===== src/rtl/pc_fetch_pkg.sv =====
// pc_fetch_pkg: shared definitions for the fetch-side initiator.
//   fetch_state_e : sequencer states (IDLE/ISSUE/WAIT/HALT)
//   CTRL_*        : bit positions of the captured decoder bundle
//   CTRL_W        : width of the captured bundle
//   LAT_CNT_W     : width of the latency down-counter (INS_LAT is 1..3)
//   pack_ctrl()   : assembles the ins_mem control bits into the bundle
package pc_fetch_pkg;

    typedef enum logic [1:0] {
        ST_IDLE  = 2'd0,
        ST_ISSUE = 2'd1,
        ST_WAIT  = 2'd2,
        ST_HALT  = 2'd3
    } fetch_state_e;

    localparam int unsigned CTRL_W         = 8;
    localparam int unsigned CTRL_REGDST    = 7;
    localparam int unsigned CTRL_ALUSRC    = 6;
    localparam int unsigned CTRL_MEMTOREG  = 5;
    localparam int unsigned CTRL_REGWRITE  = 4;
    localparam int unsigned CTRL_MEMREAD   = 3;
    localparam int unsigned CTRL_MEMWRITE  = 2;
    localparam int unsigned CTRL_ALUOP_MSB = 1;
    localparam int unsigned CTRL_ALUOP_LSB = 0;

    localparam int unsigned LAT_CNT_W = 2;

    function automatic logic [CTRL_W-1:0] pack_ctrl(
        input logic       regdst,
        input logic       alusrc,
        input logic       memtoreg,
        input logic       regwrite,
        input logic       memread,
        input logic       memwrite,
        input logic [1:0] aluop
    );
        logic [CTRL_W-1:0] b;
        b                                = '0;
        b[CTRL_REGDST]                   = regdst;
        b[CTRL_ALUSRC]                   = alusrc;
        b[CTRL_MEMTOREG]                 = memtoreg;
        b[CTRL_REGWRITE]                 = regwrite;
        b[CTRL_MEMREAD]                  = memread;
        b[CTRL_MEMWRITE]                 = memwrite;
        b[CTRL_ALUOP_MSB:CTRL_ALUOP_LSB] = aluop;
        return b;
    endfunction

endpackage


===== src/rtl/pc_lat_cnt.sv =====
// pc_lat_cnt: loadable down-counter timing the ins_mem read latency.
//   clk_i      : clock, rising edge
//   rst_ni     : synchronous active-low reset (count -> 0)
//   load_i     : load load_val_i (takes priority over dec_i)
//   load_val_i : value loaded on load_i
//   dec_i      : decrement request; the count holds at zero
//   zero_o     : count is zero
module pc_lat_cnt #(
    parameter int unsigned W = 2
) (
    input  logic         clk_i,
    input  logic         rst_ni,
    input  logic         load_i,
    input  logic [W-1:0] load_val_i,
    input  logic         dec_i,
    output logic         zero_o
);

    logic [W-1:0] cnt_q;
    logic [W-1:0] cnt_d;

    always_comb begin
        cnt_d = cnt_q;
        if (load_i) begin
            cnt_d = load_val_i;
        end else if (dec_i && (cnt_q != '0)) begin
            cnt_d = cnt_q - W'(1);
        end
    end

    always_ff @(posedge clk_i) begin
        if (!rst_ni) begin
            cnt_q <= '0;
        end else begin
            cnt_q <= cnt_d;
        end
    end

    assign zero_o = (cnt_q == '0);

endmodule


===== src/rtl/pc_fetch_seq.sv =====
// pc_fetch_seq: fetch-side initiator for ins_mem. Issues the pc stream,
// waits INS_LAT cycles, captures the decoded control bundle with a strobe.
//   clk, rst_n            : clock / synchronous active-low reset
//   en, stall             : run enable / hold the next issue
//   redirect, redirect_pc : squash in-flight fetch, restart at redirect_pc
//   pc, pc_valid          : address to ins_mem, high on the issue cycle
//   regdst..aluop         : decoded controls returned by ins_mem
//   ctrl_q, ctrl_pc       : captured bundle and the pc that produced it
//   ctrl_valid            : one-cycle strobe when ctrl_q/ctrl_pc update
//   halted                : high while halted at PC_LAST
//   ins_cnt               : completed fetch count, saturating
// Build option PC_FETCH_WRAP_EN: wrap to PC_RESET after PC_LAST instead of
// halting.
module pc_fetch_seq
    import pc_fetch_pkg::*;
#(
    parameter int unsigned     PC_W     = 8,
    parameter logic [PC_W-1:0] PC_RESET = '0,
    parameter logic [PC_W-1:0] PC_LAST  = '1,
    parameter int unsigned     INS_LAT  = 1
) (
    input  logic              clk,
    input  logic              rst_n,
    input  logic              en,
    input  logic              stall,
    input  logic              redirect,
    input  logic [PC_W-1:0]   redirect_pc,
    output logic [PC_W-1:0]   pc,
    output logic              pc_valid,
    input  logic              regdst,
    input  logic              alusrc,
    input  logic              memtoreg,
    input  logic              regwrite,
    input  logic              memread,
    input  logic              memwrite,
    input  logic [1:0]        aluop,
    output logic [CTRL_W-1:0] ctrl_q,
    output logic [PC_W-1:0]   ctrl_pc,
    output logic              ctrl_valid,
    output logic              halted,
    output logic [15:0]       ins_cnt
);

    localparam logic [LAT_CNT_W-1:0] LAT_LOAD = LAT_CNT_W'(INS_LAT - 1);

    fetch_state_e      state_q, state_d;
    logic [PC_W-1:0]   pc_q, pc_d;
    logic [PC_W-1:0]   next_pc_q, next_pc_d;
    logic [CTRL_W-1:0] ctrl_bundle_q, ctrl_bundle_d;
    logic [PC_W-1:0]   ctrl_pc_q, ctrl_pc_d;
    logic              ctrl_valid_q, ctrl_valid_d;
    logic [15:0]       ins_cnt_q, ins_cnt_d;
    // Set once the current fetch has been captured but stall holds the next issue.
    logic              parked_q, parked_d;

    logic              cnt_load, cnt_dec, cnt_zero;
    logic              go;
    logic              halt_hit;
    logic [PC_W-1:0]   seq_pc;

    pc_lat_cnt #(
        .W(LAT_CNT_W)
    ) u_lat_cnt (
        .clk_i      (clk),
        .rst_ni     (rst_n),
        .load_i     (cnt_load),
        .load_val_i (LAT_LOAD),
        .dec_i      (cnt_dec),
        .zero_o     (cnt_zero)
    );

`ifdef PC_FETCH_WRAP_EN
    assign seq_pc   = (pc_q == PC_LAST) ? PC_RESET : pc_q + PC_W'(1);
    assign halt_hit = 1'b0;
`else
    assign seq_pc   = pc_q + PC_W'(1);
    assign halt_hit = (pc_q == PC_LAST);
`endif

    assign go = en && !stall;

    always_comb begin
        state_d       = state_q;
        pc_d          = pc_q;
        next_pc_d     = next_pc_q;
        ctrl_bundle_d = ctrl_bundle_q;
        ctrl_pc_d     = ctrl_pc_q;
        ctrl_valid_d  = 1'b0;
        ins_cnt_d     = ins_cnt_q;
        parked_d      = parked_q;
        cnt_load      = 1'b0;
        cnt_dec       = 1'b0;

        unique case (state_q)
            ST_IDLE: begin
                if (go) state_d = ST_ISSUE;
            end
            ST_ISSUE: begin
                pc_d     = next_pc_q;
                cnt_load = 1'b1;
                parked_d = 1'b0;
                state_d  = ST_WAIT;
            end
            ST_WAIT: begin
                if (parked_q) begin
                    if (!en) begin
                        state_d  = ST_IDLE;
                        parked_d = 1'b0;
                    end else if (!stall) begin
                        state_d  = ST_ISSUE;
                        parked_d = 1'b0;
                    end
                end else if (cnt_zero) begin
                    ctrl_bundle_d = pack_ctrl(regdst, alusrc, memtoreg, regwrite,
                                              memread, memwrite, aluop);
                    ctrl_pc_d     = pc_q;
                    ctrl_valid_d  = 1'b1;
                    ins_cnt_d     = (ins_cnt_q == '1) ? ins_cnt_q : ins_cnt_q + 16'd1;
                    next_pc_d     = seq_pc;
                    if (halt_hit)   state_d  = ST_HALT;
                    else if (!en)   state_d  = ST_IDLE;
                    else if (stall) parked_d = 1'b1;
                    else            state_d  = ST_ISSUE;
                end else begin
                    cnt_dec = 1'b1;
                end
            end
            ST_HALT: begin
            end
        endcase

        // Redirect overrides any capture decided above; an issue in progress
        // still records its pc, only its result is dropped.
        if (redirect) begin
            next_pc_d     = redirect_pc;
            state_d       = go ? ST_ISSUE : ST_IDLE;
            parked_d      = 1'b0;
            ctrl_bundle_d = ctrl_bundle_q;
            ctrl_pc_d     = ctrl_pc_q;
            ctrl_valid_d  = 1'b0;
            ins_cnt_d     = ins_cnt_q;
        end
    end

    always_ff @(posedge clk) begin
        if (!rst_n) begin
            state_q       <= ST_IDLE;
            pc_q          <= PC_RESET;
            next_pc_q     <= PC_RESET;
            ctrl_bundle_q <= '0;
            ctrl_pc_q     <= '0;
            ctrl_valid_q  <= 1'b0;
            ins_cnt_q     <= '0;
            parked_q      <= 1'b0;
        end else begin
            state_q       <= state_d;
            pc_q          <= pc_d;
            next_pc_q     <= next_pc_d;
            ctrl_bundle_q <= ctrl_bundle_d;
            ctrl_pc_q     <= ctrl_pc_d;
            ctrl_valid_q  <= ctrl_valid_d;
            ins_cnt_q     <= ins_cnt_d;
            parked_q      <= parked_d;
        end
    end

    // The issue address is presented in the same cycle as pc_valid.
    assign pc         = (state_q == ST_ISSUE) ? next_pc_q : pc_q;
    assign pc_valid   = (state_q == ST_ISSUE);
    assign halted     = (state_q == ST_HALT);
    assign ctrl_q     = ctrl_bundle_q;
    assign ctrl_pc    = ctrl_pc_q;
    assign ctrl_valid = ctrl_valid_q;
    assign ins_cnt    = ins_cnt_q;

endmodule


===== config.mk =====
export PLATFORM = ihp-sg13g2
export DESIGN_NAME = pc_fetch_seq
export DESIGN_NICKNAME = d
export VERILOG_FILES = /design/src/rtl/pc_fetch_pkg.sv /design/src/rtl/pc_lat_cnt.sv /design/src/rtl/pc_fetch_seq.sv
export SDC_FILE = /design/constraint.sdc
export NUM_CORES = 1
export LEC_CHECK = 0
export ABC_AREA = 1
export BUFFER_PORTS_ARGS = -buffer_cell sg13g2_buf_1
export CAP_MARGIN = 10
export CORE_MARGIN = 30
export CORE_UTILIZATION = 45
export DETAILED_ROUTE_END_ITERATION = 12
export MAX_ROUTING_LAYER = Metal4
export PLACE_DENSITY = 0.75
export SLEW_MARGIN = 10
export SYNTH_ARGS = -nofsm -noshare
export SYNTH_HDL_FRONTEND = slang
export SYNTH_SLANG_ARGS = --single-unit

===== constraint.sdc =====
create_clock -name clk -period 4.9 [get_ports clk]
set_clock_uncertainty 0.2 [all_clocks]
set_input_delay 0.735 -clock clk [delete_from_list [all_inputs] [get_ports clk]]
set_output_delay 0.735 -clock clk [all_outputs]
set_load 0.02 [all_outputs]

Word-level counts from Yosys, hierarchy flattened
Index checks and enable logic that the tools add are counted.
{ "classes": {"n_addsub": 3, "n_mux": 25, "bitwise": 5, "n_reduce_logical": 17, "n_eq_ne": 8} }
{ "op_table": {"columns": ["operator", "count"], "rows": [
  ["2-to-1 mux 8 bit", 5],
  ["adder 16 x 1 -> 16 bit (second input constant)", 1],
  ["equality test 16 bit (second input constant)", 1],
  ["2-to-1 mux 2 bit", 7],
  ["2-to-1 mux 1 bit", 11],
  ["adder 8 x 1 -> 8 bit (second input constant)", 1],
  ["equality test 8 bit (second input constant)", 1],
  ["nonzero test 2 bit", 4],
  ["one-hot mux 2 bit (3 select lines)", 1],
  ["AND reduction 3 bit", 2],
  ["inverter 1 bit", 5],
  ["AND reduction 5 bit", 1],
  ["equality test 2 bit (second input constant)", 2],
  ["logical NOT 2 bit", 2],
  ["!= test 4 bit (second input constant)", 1],
  ["AND reduction 4 bit", 1],
  ["nonzero test 4 bit", 1],
  ["OR reduction 2 bit", 2],
  ["OR reduction 4 bit", 1],
  ["!= test 3 bit (second input constant)", 1],
  ["equality test 2 x 1 -> 1 bit (second input constant)", 1],
  ["logical AND 1 bit", 2],
  ["!= test 2 bit (second input constant)", 1],
  ["one-hot mux 1 bit (2 select lines)", 1],
  ["2 further kinds", 2]
]} }
{ "word_totals": {"register_bits": 54, "elab_cells": 67} }

Logic depth before layout (Yosys ltp)
Gate-level depths: netlist of run 1.
{ "logic_depth": {"word_depth": 7, "ltp_mapped": 12, "mapped_depth_nobuf": 12} }

Hierarchy
A second synthesis of run 1 with hierarchy kept.
{ "unflattened": {"hier_cells": 343, "hier_area_um2": 5192.6} }
{ "by_module_without_submodules": {"columns": ["module", "n_inst", "cells_each", "area_each_um2"], "rows": [
  ["pc_fetch_seq", 1, 328, 4991.2],
  ["pc_lat_cnt", 1, 15, 201.4]
]} }

Worst setup path after synthesis of run 1
No wires, ideal clock.
{ "synth_timing": {"kind": "register to register", "from": "reg ins_cnt_q[0], in the netlist ins_cnt[0]", "to": "reg ins_cnt_q[9], in the netlist ins_cnt[9]", "path_stages_with_launch": 13, "setup_ns": 0.118, "path_slack_ns": 3.026, "required_time_ns": 4.582, "path_buffers": 1, "arrival_ns": 1.556, "synth_period_minus_slack_ns": 1.874, "cell_sequence": "dfrbpq_1 -> nand2_2 -> nor3_2 -> nand4_1 -> nor3_2 -> nand4_1 -> nor3_2 -> nand3_1 -> buf_4 -> nand2_2 -> inv_8 -> nor2_2 -> nor2_2"} }
{ "synth_via": {"elab_chain_cells": 3, "elab_cells_between_ends": 4, "cone_classes": "add/sub (1); eq/ne (1); bitwise (1); reduce/logical (1)"} }
{ "synth_rtl": {"columns": ["item", "line", "source"], "rows": [
  ["from (decl)", "pc_fetch_seq.sv:52", "logic [15:0] ins_cnt_q, ins_cnt_d;"],
  ["from (signal assigned)", "pc_fetch_seq.sv:162", "ins_cnt_q <= ins_cnt_d;"],
  ["parallel branches: the longest is 3 deep, another holds adder 16 x 1 -> 16 bit", null, null]
]} }
Several ways; the timed one is not identified.
A chain may end at the register's enable or synchronous reset.

Worst setup path in the final report of run 1
{ "layout_timing": {"from": "reg ins_cnt_q[0], in the netlist ins_cnt[0]", "to": "reg ins_cnt_q[4], in the netlist ins_cnt[4]"} }
Same word-level chain as after synthesis.

==> metrics, run 1 <==
Avg Inst Size Synth=15.3 µm²; Final Max Tran Viols=0; cell mode on critical path=nor3_2; initial antenna violation count=0; placed cell count=458; NumNets Final=490; CP Launch Type=flip-flop; vias in the first global route=2441; Hold Vio Cnt, Final=0; YS warnings=1; gp weighted congestion=0.639; initial DRC count=125; Pleak=0.336 µW; Hold Crit Endpoint=u_lat_cnt.cnt_q[1]; Area contributors post-synth=dfrbpq_1 (51%), nand2_1 (7.5%), a21oi_1 (6.0%), o21ai_1 (6.0%), inv_1 (4.4%); Setup Fix Bufs, Post-CTS=0; tapcell count=0; RSZ-0062 raised after global routing=false; Cells after Synth=338; share of cells above drive strength 1=8.53%; Finished Layout Cells=469; outcome=completed; worst vdd ir=1590 µV; hold path startpoint=u_lat_cnt.cnt_q[1]; die width=167 µm; flop-to-flop setup slack=2.52 ns; leading area contributor after synthesis=dfrbpq_1; worst-path maximum fanout=8; worst-case reg-to-reg path depth=12; Resized cells post-CTS=0; DRC Markers=0; worst reg2reg endpoint=ins_cnt[4]; Reg clk slew, reported paths=0.05 ns; Die Y=167 µm; Hold WS=0.0833 ns; TritonCTS buffer count=9; hold path cells=2; total detailed-routing wirelength=10200 µm; antenna cell count=0; Avg WL per Cell=21.7 µm; Critical Path AT=2.30 ns; Final Core Density=54.3%; Crit. End Element=flip-flop; pwr dens=141 nW/µm²; H-tree Lvls=3; clk buf depth=2; CTS tree=done; slew margin rel.=86.6%; via count=2401; CP required=4.82 ns; CTS root buf=buf_4; via/cell ratio=5.12; Critical path buffers and inverters=2; I/O pin total=64; Setup violations, final=0; final setup TNS=0 ns; Tmin final=2.38 ns; core area=11300 µm²; GRT Total Usage=6.80%; synthesized flop and latch total=54; ys flop type=dfrbpq_1; CP top delay family=simple AND/OR/NAND/NOR gates; largest net degree at the start of global routing=9; First-pass DRT Iterations=4; register area share after synthesis=51.3%; Post-CTS Hold Buffers=0; crit share post-route=48.5%; hold crit path type=flip-flop to flip-flop; synth unique cells=28; most frequent cells in the layout=buf_1 (83), dfrbpq_1 (54), tiehi (54), nand2_1 (53), inv_1 (44); most common cell after layout, fill and taps aside=buf_1; row count=28; crit-path max cell delay=0.27 ns; DIE AREA=27900 µm²; Clk Latency, worst-skew pair=0.23 ns; Syn-to-layout area delta=18.7%; Syn Std Cell Area=5160 µm²; Initial Util=45.7%; crit path cell chain=nand2_2 > nor3_2 > nand4_1 > nor3_2 > nand4_1 > nor3_2 > nand3_1 > nand2_2 > inv_8 > buf_1 > nor2_2 > nor2_2; post-DP HPWL=8300 µm; post-synth top area share=51.3%; total grt overflow=0; number of I/O port buffers=63; Slew @ Worst Pin=0.337 ns; Max Freq=421 MHz; post-route antenna net violation count=0; Slowest-stage cell, CP=nand3_1; Clock Sinks=54; max-fanout violation count=0; first-pass GRT wire length=15600 µm; critical path class=flip-flop to flip-flop; R2R Path Start=ins_cnt[0]; max-cap viol count=0
[layer usage]
metal / share of wire, % / vias up / routed length [µm] / global-route usage (%)
Metal5: 0 / - / 0 / -
Metal4: 0.84 / 0 / 85 / 0
Metal3: 45 / 23 / 4550 / 7.90
Metal2: 54 / 1032 / 5540 / 12.2
Metal1: - / 1346 / - / -
[cells in the mapped netlist (all sizes together), types with 2 or more instances]
cell    number
nand2b       2
a21o         2
buf         16
a22oi        4
o21ai       34
nand3       20
nor2        36
inv         44
nor3         6
a221oi       2
nand2       60
xnor2       15
nand4        2
a21oi       37
dfrbpq      54
[layout make-up]
type	count	area (µm²)
flip-flops and latches	54	2650
fillers	670	5160
repair buffers	83	602
inverters	44	254
multi-input cells	223	2090
tie cells	54	392
clock buffers	9	131
clock inverters	2	10.9
[worst min-delay path: stages, from the launching register on]
cell	delay [ns]
dfrbpq_1	0.19
nand2_1	0.04
a21oi_1	0.03
[stage by stage]
stage / setup WS (ns) / instance area (µm²) / power (µW)
final: 2.52 / 6120 / 862
after global routing: 2.30 / 6120 / 896
after CTS: 2.51 / 6120 / 870
after detailed placement: 2.51 / 5980 / 707
after global placement: 2.63 / 5980 / 705
after floorplan: 3.03 / 5540 / 682
[how the worst max path moves through the flow]
stage                    start    endpoint  slack (ns)  cells after the start
floorplan           ins_cnt[0]  ins_cnt[9]        3.03                     12
global placement    ins_cnt[0]  ins_cnt[5]        2.63                     12
detailed placement  ins_cnt[0]  ins_cnt[4]        2.51                     12
CTS                 ins_cnt[0]  ins_cnt[4]        2.51                     12
global route        ins_cnt[0]  ins_cnt[4]        2.30                     12
finish              ins_cnt[0]  ins_cnt[4]        2.52                     12
[logic make-up after synthesis]
kind of cell / Yosys count / share of synthesized area (%)
buffers and inverters: 60 / 8.13
and+or+nand+nor: 129 / 21.5
DFF: 54 / 51.3
other: 1 / 0.141
xor gates and xnor gates: 15 / 4.22
AOI/OAI and AO/OA: 79 / 14.7
[report_power, final]
group          switching, µW  internal [µW]
Sequential              7.70            615
Combinational           51.0           23.6
Clock                   95.6           69.1
Total                    154            708
[registers in the layout, summed over array words and instances, names as in the netlist]
name	count
ctrl_q	8
ctrl_valid	1
u_lat_cnt.cnt_q	2
parked_q	1
ins_cnt	16
pc_q	8
state_q	2
next_pc_q	8
ctrl_pc	8
Power figures use the tool's default switching activity.
==> run 2: changes to the inputs <==
ABC_AREA = 0   (was 1)
PLACE_DENSITY = 0.78   (was 0.75)
clock period = 2.13 ns   (was 4.9 ns; I/O delays follow)
==> metrics, run 2 <==
largest family of logic cells by synthesized area=simple AND/OR/NAND/NOR gates; register area share after synthesis=51.9% (+0.60 points); slew margin rel.=85.2% (-1.3 points); Die Y=166 µm (-0.37%); Post-CTS Hold Buffers=0 (unchanged); most numerous cell in the Yosys netlist=dfrbpq_1; pwr dens=301 nW/µm² (+110%); CP Launch Type=flip-flop; max FFs per register=16 (unchanged); share of cells above drive strength 1=3.13% (-5.4 points); DRC Markers=0 (unchanged); complex-gate fraction of the synthesized area=12.6% (-2.1 points); Final Max Tran Viols=0 (unchanged); first-pass GRT wire length=16800 µm (+7.7%); largest net degree at the start of global routing=9 (unchanged); Setup Fix Bufs, Post-CTS=0 (unchanged); post-route antenna net violation count=0 (unchanged); Clk Latency, worst-skew pair=0.24 ns (about the same); H-tree Lvls=3 (unchanged); crit-path max cell delay=0.22 ns (-0.05 ns); GRT Total Usage=7.36% (+0.55 points); CP required=1.61 ns (-3.21 ns); Finished Layout Cells=448 (-4.5%); ys flop type=dfrbpq_1; Avg Inst Size Synth=16.2 µm² (+6.4%); CP top delay family=buffers and inverters; Hold Vio Cnt, Final=0 (unchanged); via/cell ratio=5.71 (+11%); Critical Path AT=1.12 ns (-1.18 ns); DRT Metal2 WL=5900 µm (+6.5%); worst vdd ir=2520 µV (+58%); multiplexer share of the synthesized area=4.63% (+4.6 points); total detailed-routing wirelength=10800 µm (+6.4%); NumNets Final=469 (-4.3%); Setup violations, final=0 (unchanged); Metal3 Wirelength=4450 µm (-2.3%); Critical path buffers and inverters=2 (unchanged); Slew @ Worst Pin=0.370 ns (+0.0327 ns); outcome=completed; critical path class=flip-flop to primary output; post-DP HPWL=8750 µm (+5.5%); Crit. End Element=primary output; tapcell count=0 (unchanged); RSZ-0062 raised after global routing=false; most frequent cells in the layout=buf_1 (85), dfrbpq_1 (54), tiehi (54), nand2_1 (33), a21oi_1 (30); Pleak=0.334 µW (-0.59%); via count=2556 (+6.5%); row count=28 (unchanged); wire length on Metal4=482 µm (+470%); DIE AREA=27700 µm² (-0.75%); Slowest-stage cell, CP=buf_1; vias in the first global route=2529 (+3.6%); hold crit path type=input port to flip-flop; Max Freq=610 MHz; cell mode on critical path=buf_1; Reg clk slew, reported paths=0.05 ns (about the same); antenna cell count=0 (unchanged); core area=11200 µm² (-0.45%); gp weighted congestion=0.642 (+0.47%); most instantiated cells after synthesis=dfrbpq_1 (54), nand2_1 (33), a21oi_1 (30), inv_1 (22), o21ai_1 (20); die width=166 µm (-0.37%); Syn-to-layout area delta=20.2%; area share of xor/xnor cells in the synthesized design=0.854% (-3.4 points); max-fanout violation count=0 (unchanged); Design Power=1840 µW (+110%); Resized cells post-CTS=0 (unchanged); synth unique cells=29 (+3.6%); Clock Sinks=54 (unchanged); most common cell after layout, fill and taps aside=buf_1; max-cap viol count=0 (unchanged); crit path cell chain=nand2b_1 > buf_1 > mux2_1 > buf_1; Simple-Gate Fraction of Synth Area=25.1% (+3.6 points); placed cell count=437 (-4.6%); initial antenna violation count=0 (unchanged); synthesized flop and latch total=54 (unchanged); post-synth top area share=51.9% (+0.60 points); CTS root buf=buf_4; Tmin final=1.64 ns; number of I/O port buffers=63 (unchanged); I/O pin total=64 (unchanged); Area contributors post-synth=dfrbpq_1 (52%), a21oi_1 (5.3%), nand2_1 (4.7%), mux2_1 (4.6%), o21ai_1 (3.6%); Hold WS=0.0494 ns (-0.0339 ns); final setup TNS=0 ns (unchanged); Cells after Synth=314 (-7.1%); crit share post-route=76.9%; First-pass DRT Iterations=4 (unchanged); TritonCTS buffer count=9 (unchanged); Syn Std Cell Area=5100 µm² (-1.2%); clk buf depth=2 (unchanged); total grt overflow=0 (unchanged); Final Core Density=54.6% (+0.29 points); Initial Util=45.4% (-0.33 points); CTS tree=done; leading area contributor after synthesis=dfrbpq_1; initial DRC count=151 (+21%); YS warnings=1 (unchanged); Avg WL per Cell=24.2 µm (+11%); worst-path maximum fanout=8 (unchanged)
run 2: cell types whose count changed after synthesis, moves of 5 or more:
cell	previous run	this run
inv_1	42	22
nand2_1	53	33
nand2b_1	2	19
nor2_2	16	0
and2_1	0	15
nand3_1	20	6
o21ai_1	34	20
mux2_1	0	13
nor4_1	1	13
xnor2_1	15	3
nand2_2	7	0
nor3_1	3	9
nor2b_1	1	6
run 2: worst paths after layout:
check | from | to | slack, ns | depth (start not counted)
max | state_q[1] | pc[6] | 0.49 | 4
min reg2reg | ctrl_q[5] | ctrl_q[5] | 0.10 | 2
max reg2reg | state_q[0] | ctrl_pc[3] | 0.51 | 7
min | memtoreg | ctrl_q[5] | 0.05 | 3
run 2: per-layer routing:
| metal | global-route usage (%) | share of wire, % |
|---|---|---|
| Metal2 | 14.3 | 54 |
| Metal5 | - | 0 |
| Metal3 | 7.65 | 41 |
| Metal4 | 0 | 4.5 |
run 2: cell type report:
type,count,area [µm²]
inverters,22,120
clock inverters,2,10.9
tie cells,54,392
flip-flops and latches,54,2650
clock buffers,9,131
multi-input cells,221,2200
repair buffers,86,626
fillers,659,5100
run 2: logic make-up (layout without fill, tap and decap cells):
group,Yosys count,count (layout)
xor gates and xnor gates,3,3
buffers and inverters,38,119
muxes,13,13
and+or+nand+nor,140,140
DFF,54,54
AOI/OAI and AO/OA,65,65
other,1,54
run 2: worst reg2reg max path, delay by kind of cell (launching register included):
family,cells,stage delay (ns)
simple gates,3,0.56
buf+inv,3,0.50
flops,1,0.18
compound gates,1,0.06
run 2: where the power goes:
part           internal [µW]  switching [µW]  total, µW
registers               1380            5.17       1390
logic                   27.4            53.3       80.8
clock network            159             219        378
run 2: stage by stage:
stage | instance area (µm²) | setup slack, ns
floorplan | 5480 | 0.658
global placement | 5990 | 0.445
detailed placement | 5990 | 0.361
CTS | 6130 | 0.458
global route | 6130 | 0.338
finish | 6130 | 0.491
==> run 3: changes to the inputs <==
PLACE_DENSITY = 0.76   (was 0.78)
clock period = 1.6 ns   (was 2.13 ns; I/O delays follow)
==> metrics, run 3 (synthesis gave the netlist of run 2 again) <==
NumNets Final=488 (+4.1%); area of the multi-input gates=2210 µm² (+0.25%); RSZ-0062 raised after global routing=false; most frequent cells in the layout=buf_1 (86), dfrbpq_1 (54), tiehi (54), nand2_1 (33), a21oi_1 (30); critical path class=flip-flop to flip-flop; initial DRC count=158 (+4.6%); Critical Path AT=1.40 ns (+0.28 ns); total detailed-routing wirelength=11000 µm (+2.0%); die width=166 µm (unchanged); crit share post-route=92.6%; CP Launch Type=flip-flop; post-DP HPWL=8710 µm (-0.47%); Design Power=2460 µW (+33%); via count=2639 (+3.2%); Avg WL per Cell=23.6 µm (-2.1%); Final Max Tran Viols=0 (unchanged); hold crit path type=input port to flip-flop; pwr dens=382 nW/µm² (+27%); via/cell ratio=5.65 (-0.95%); core area=11200 µm² (unchanged); antenna cell count=0 (unchanged); max-fanout violation count=0 (unchanged); row count=28 (unchanged); largest net degree at the start of global routing=9 (unchanged); CP required=1.52 ns (-0.09 ns); number of I/O port buffers=63 (unchanged); worst-path maximum fanout=8 (unchanged); Pleak=0.330 µW (-1.4%); clk buf depth=2 (unchanged); gp weighted congestion=0.638 (-0.55%); Die Y=166 µm (unchanged); placed cell count=445 (+1.8%); I/O pin total=64 (unchanged); sequential cell area=2650 µm² (unchanged); share of cells above drive strength 1=4.71% (+1.6 points); TritonCTS buffer count=9 (unchanged); Fillers=597 (-9.4%); DRC Markers=0 (unchanged); GRT Total Usage=7.54% (+0.18 points); initial antenna violation count=0 (unchanged); total grt overflow=0 (unchanged); Finished Layout Cells=467 (+4.2%); H-tree Lvls=3 (unchanged); final setup TNS=0 ns (unchanged); vias in the first global route=2615 (+3.4%); DIE AREA=27700 µm² (unchanged); most common cell after layout, fill and taps aside=buf_1; Clock Sinks=54 (unchanged); Setup violations, final=0 (unchanged); Crit. End Element=flip-flop; max FFs per register=16 (unchanged); Clk Latency, worst-skew pair=0.23 ns (about the same); max-cap viol count=0 (unchanged); First-pass DRT Iterations=5 (+1); tapcell count=0 (unchanged); post-route antenna net violation count=0 (unchanged); Initial Util=45.4% (unchanged); slew margin rel.=89.2% (+3.9 points); CTS tree=done; worst vdd ir=3990 µV (+59%); Syn-to-layout area delta=26.2%; outcome=completed; Reg clk slew, reported paths=0.05 ns (about the same); CTS root buf=buf_4; first-pass GRT wire length=17200 µm (+2.9%); Max Freq=675 MHz; Hold Vio Cnt, Final=0 (unchanged); Setup Fix Bufs, Post-CTS=0 (unchanged); Tmin final=1.48 ns; Slew @ Worst Pin=0.272 ns (-0.0983 ns)
run 3: cell types whose count changed in the layout (fill, tap and decap cells not counted), sizes merged:
cell	change
dlygate4sd3	+11
buf	+8
run 3: power breakdown:
group          internal (µW)  switching (µW)
logic                   52.9            73.8
clock network            211             276
registers               1840            7.04
run 3: final timing paths:
| path | start | end | slack (ns) | depth (start not counted) |
|---|---|---|---|---|
| setup reg to reg | u_lat_cnt.cnt_q[0] | ins_cnt[10] | 0.12 | 4 |
| hold reg to reg | next_pc_q[0] | next_pc_q[0] | 0.10 | 2 |
| setup / recovery | u_lat_cnt.cnt_q[0] | ins_cnt[10] | 0.12 | 4 |
| hold / removal | redirect_pc[6] | next_pc_q[6] | 0.03 | 3 |
run 3: critical path, cell delays in order (launching register included):
cell and delay (ns):
dfrbpq_1 0.23, or3_1 0.23, or4_1 0.31, nor3_1 0.20, mux2_1 0.20
run 3: what timing repair did:
action / CTS / global route
gates resized for setup: 0 / 1
hold buffers: 11 / 0
endpoints found under the setup margin: 0 / 6
hold endpoints to repair: 11 / 0
run 3: area by class of cell:
| cell class | count | area share, % |
|---|---|---|
| clock buffers | 9 | 2.03 |
| tie cells | 54 | 6.09 |
| inverters | 22 | 1.86 |
| repair buffers | 105 | 14.4 |
| multi-input cells | 221 | 34.3 |
| clock inverters | 2 | 0.169 |
| flip-flops and latches | 54 | 41.1 |
run 3: per-layer routing:
layer	track usage, %	vias up	share of wire (%)	wire length, µm
Metal5	-	-	0	0
Metal4	0.0478	0	2.4	268
Metal3	7.75	65	41	4500
Metal2	14.8	1193	57	6280
Metal1	-	1381	-	-
run 3: per-stage QoR:
step | worst slack (ns) | util (%) | instance area (µm²) | hold slack [ns]
finish | 0.118 | 57.3 | 6430 | 0.0309
global route | 0.0360 | 57.3 | 6430 | 0.00225
CTS | 0.0420 | 57.2 | 6430 | 0.0117
detailed placement | 0.0709 | 54.4 | 6110 | 0.0898
global placement | 0.0829 | 54.4 | 6110 | 0.0829
floorplan | 0.207 | - | 5480 | 0.0775
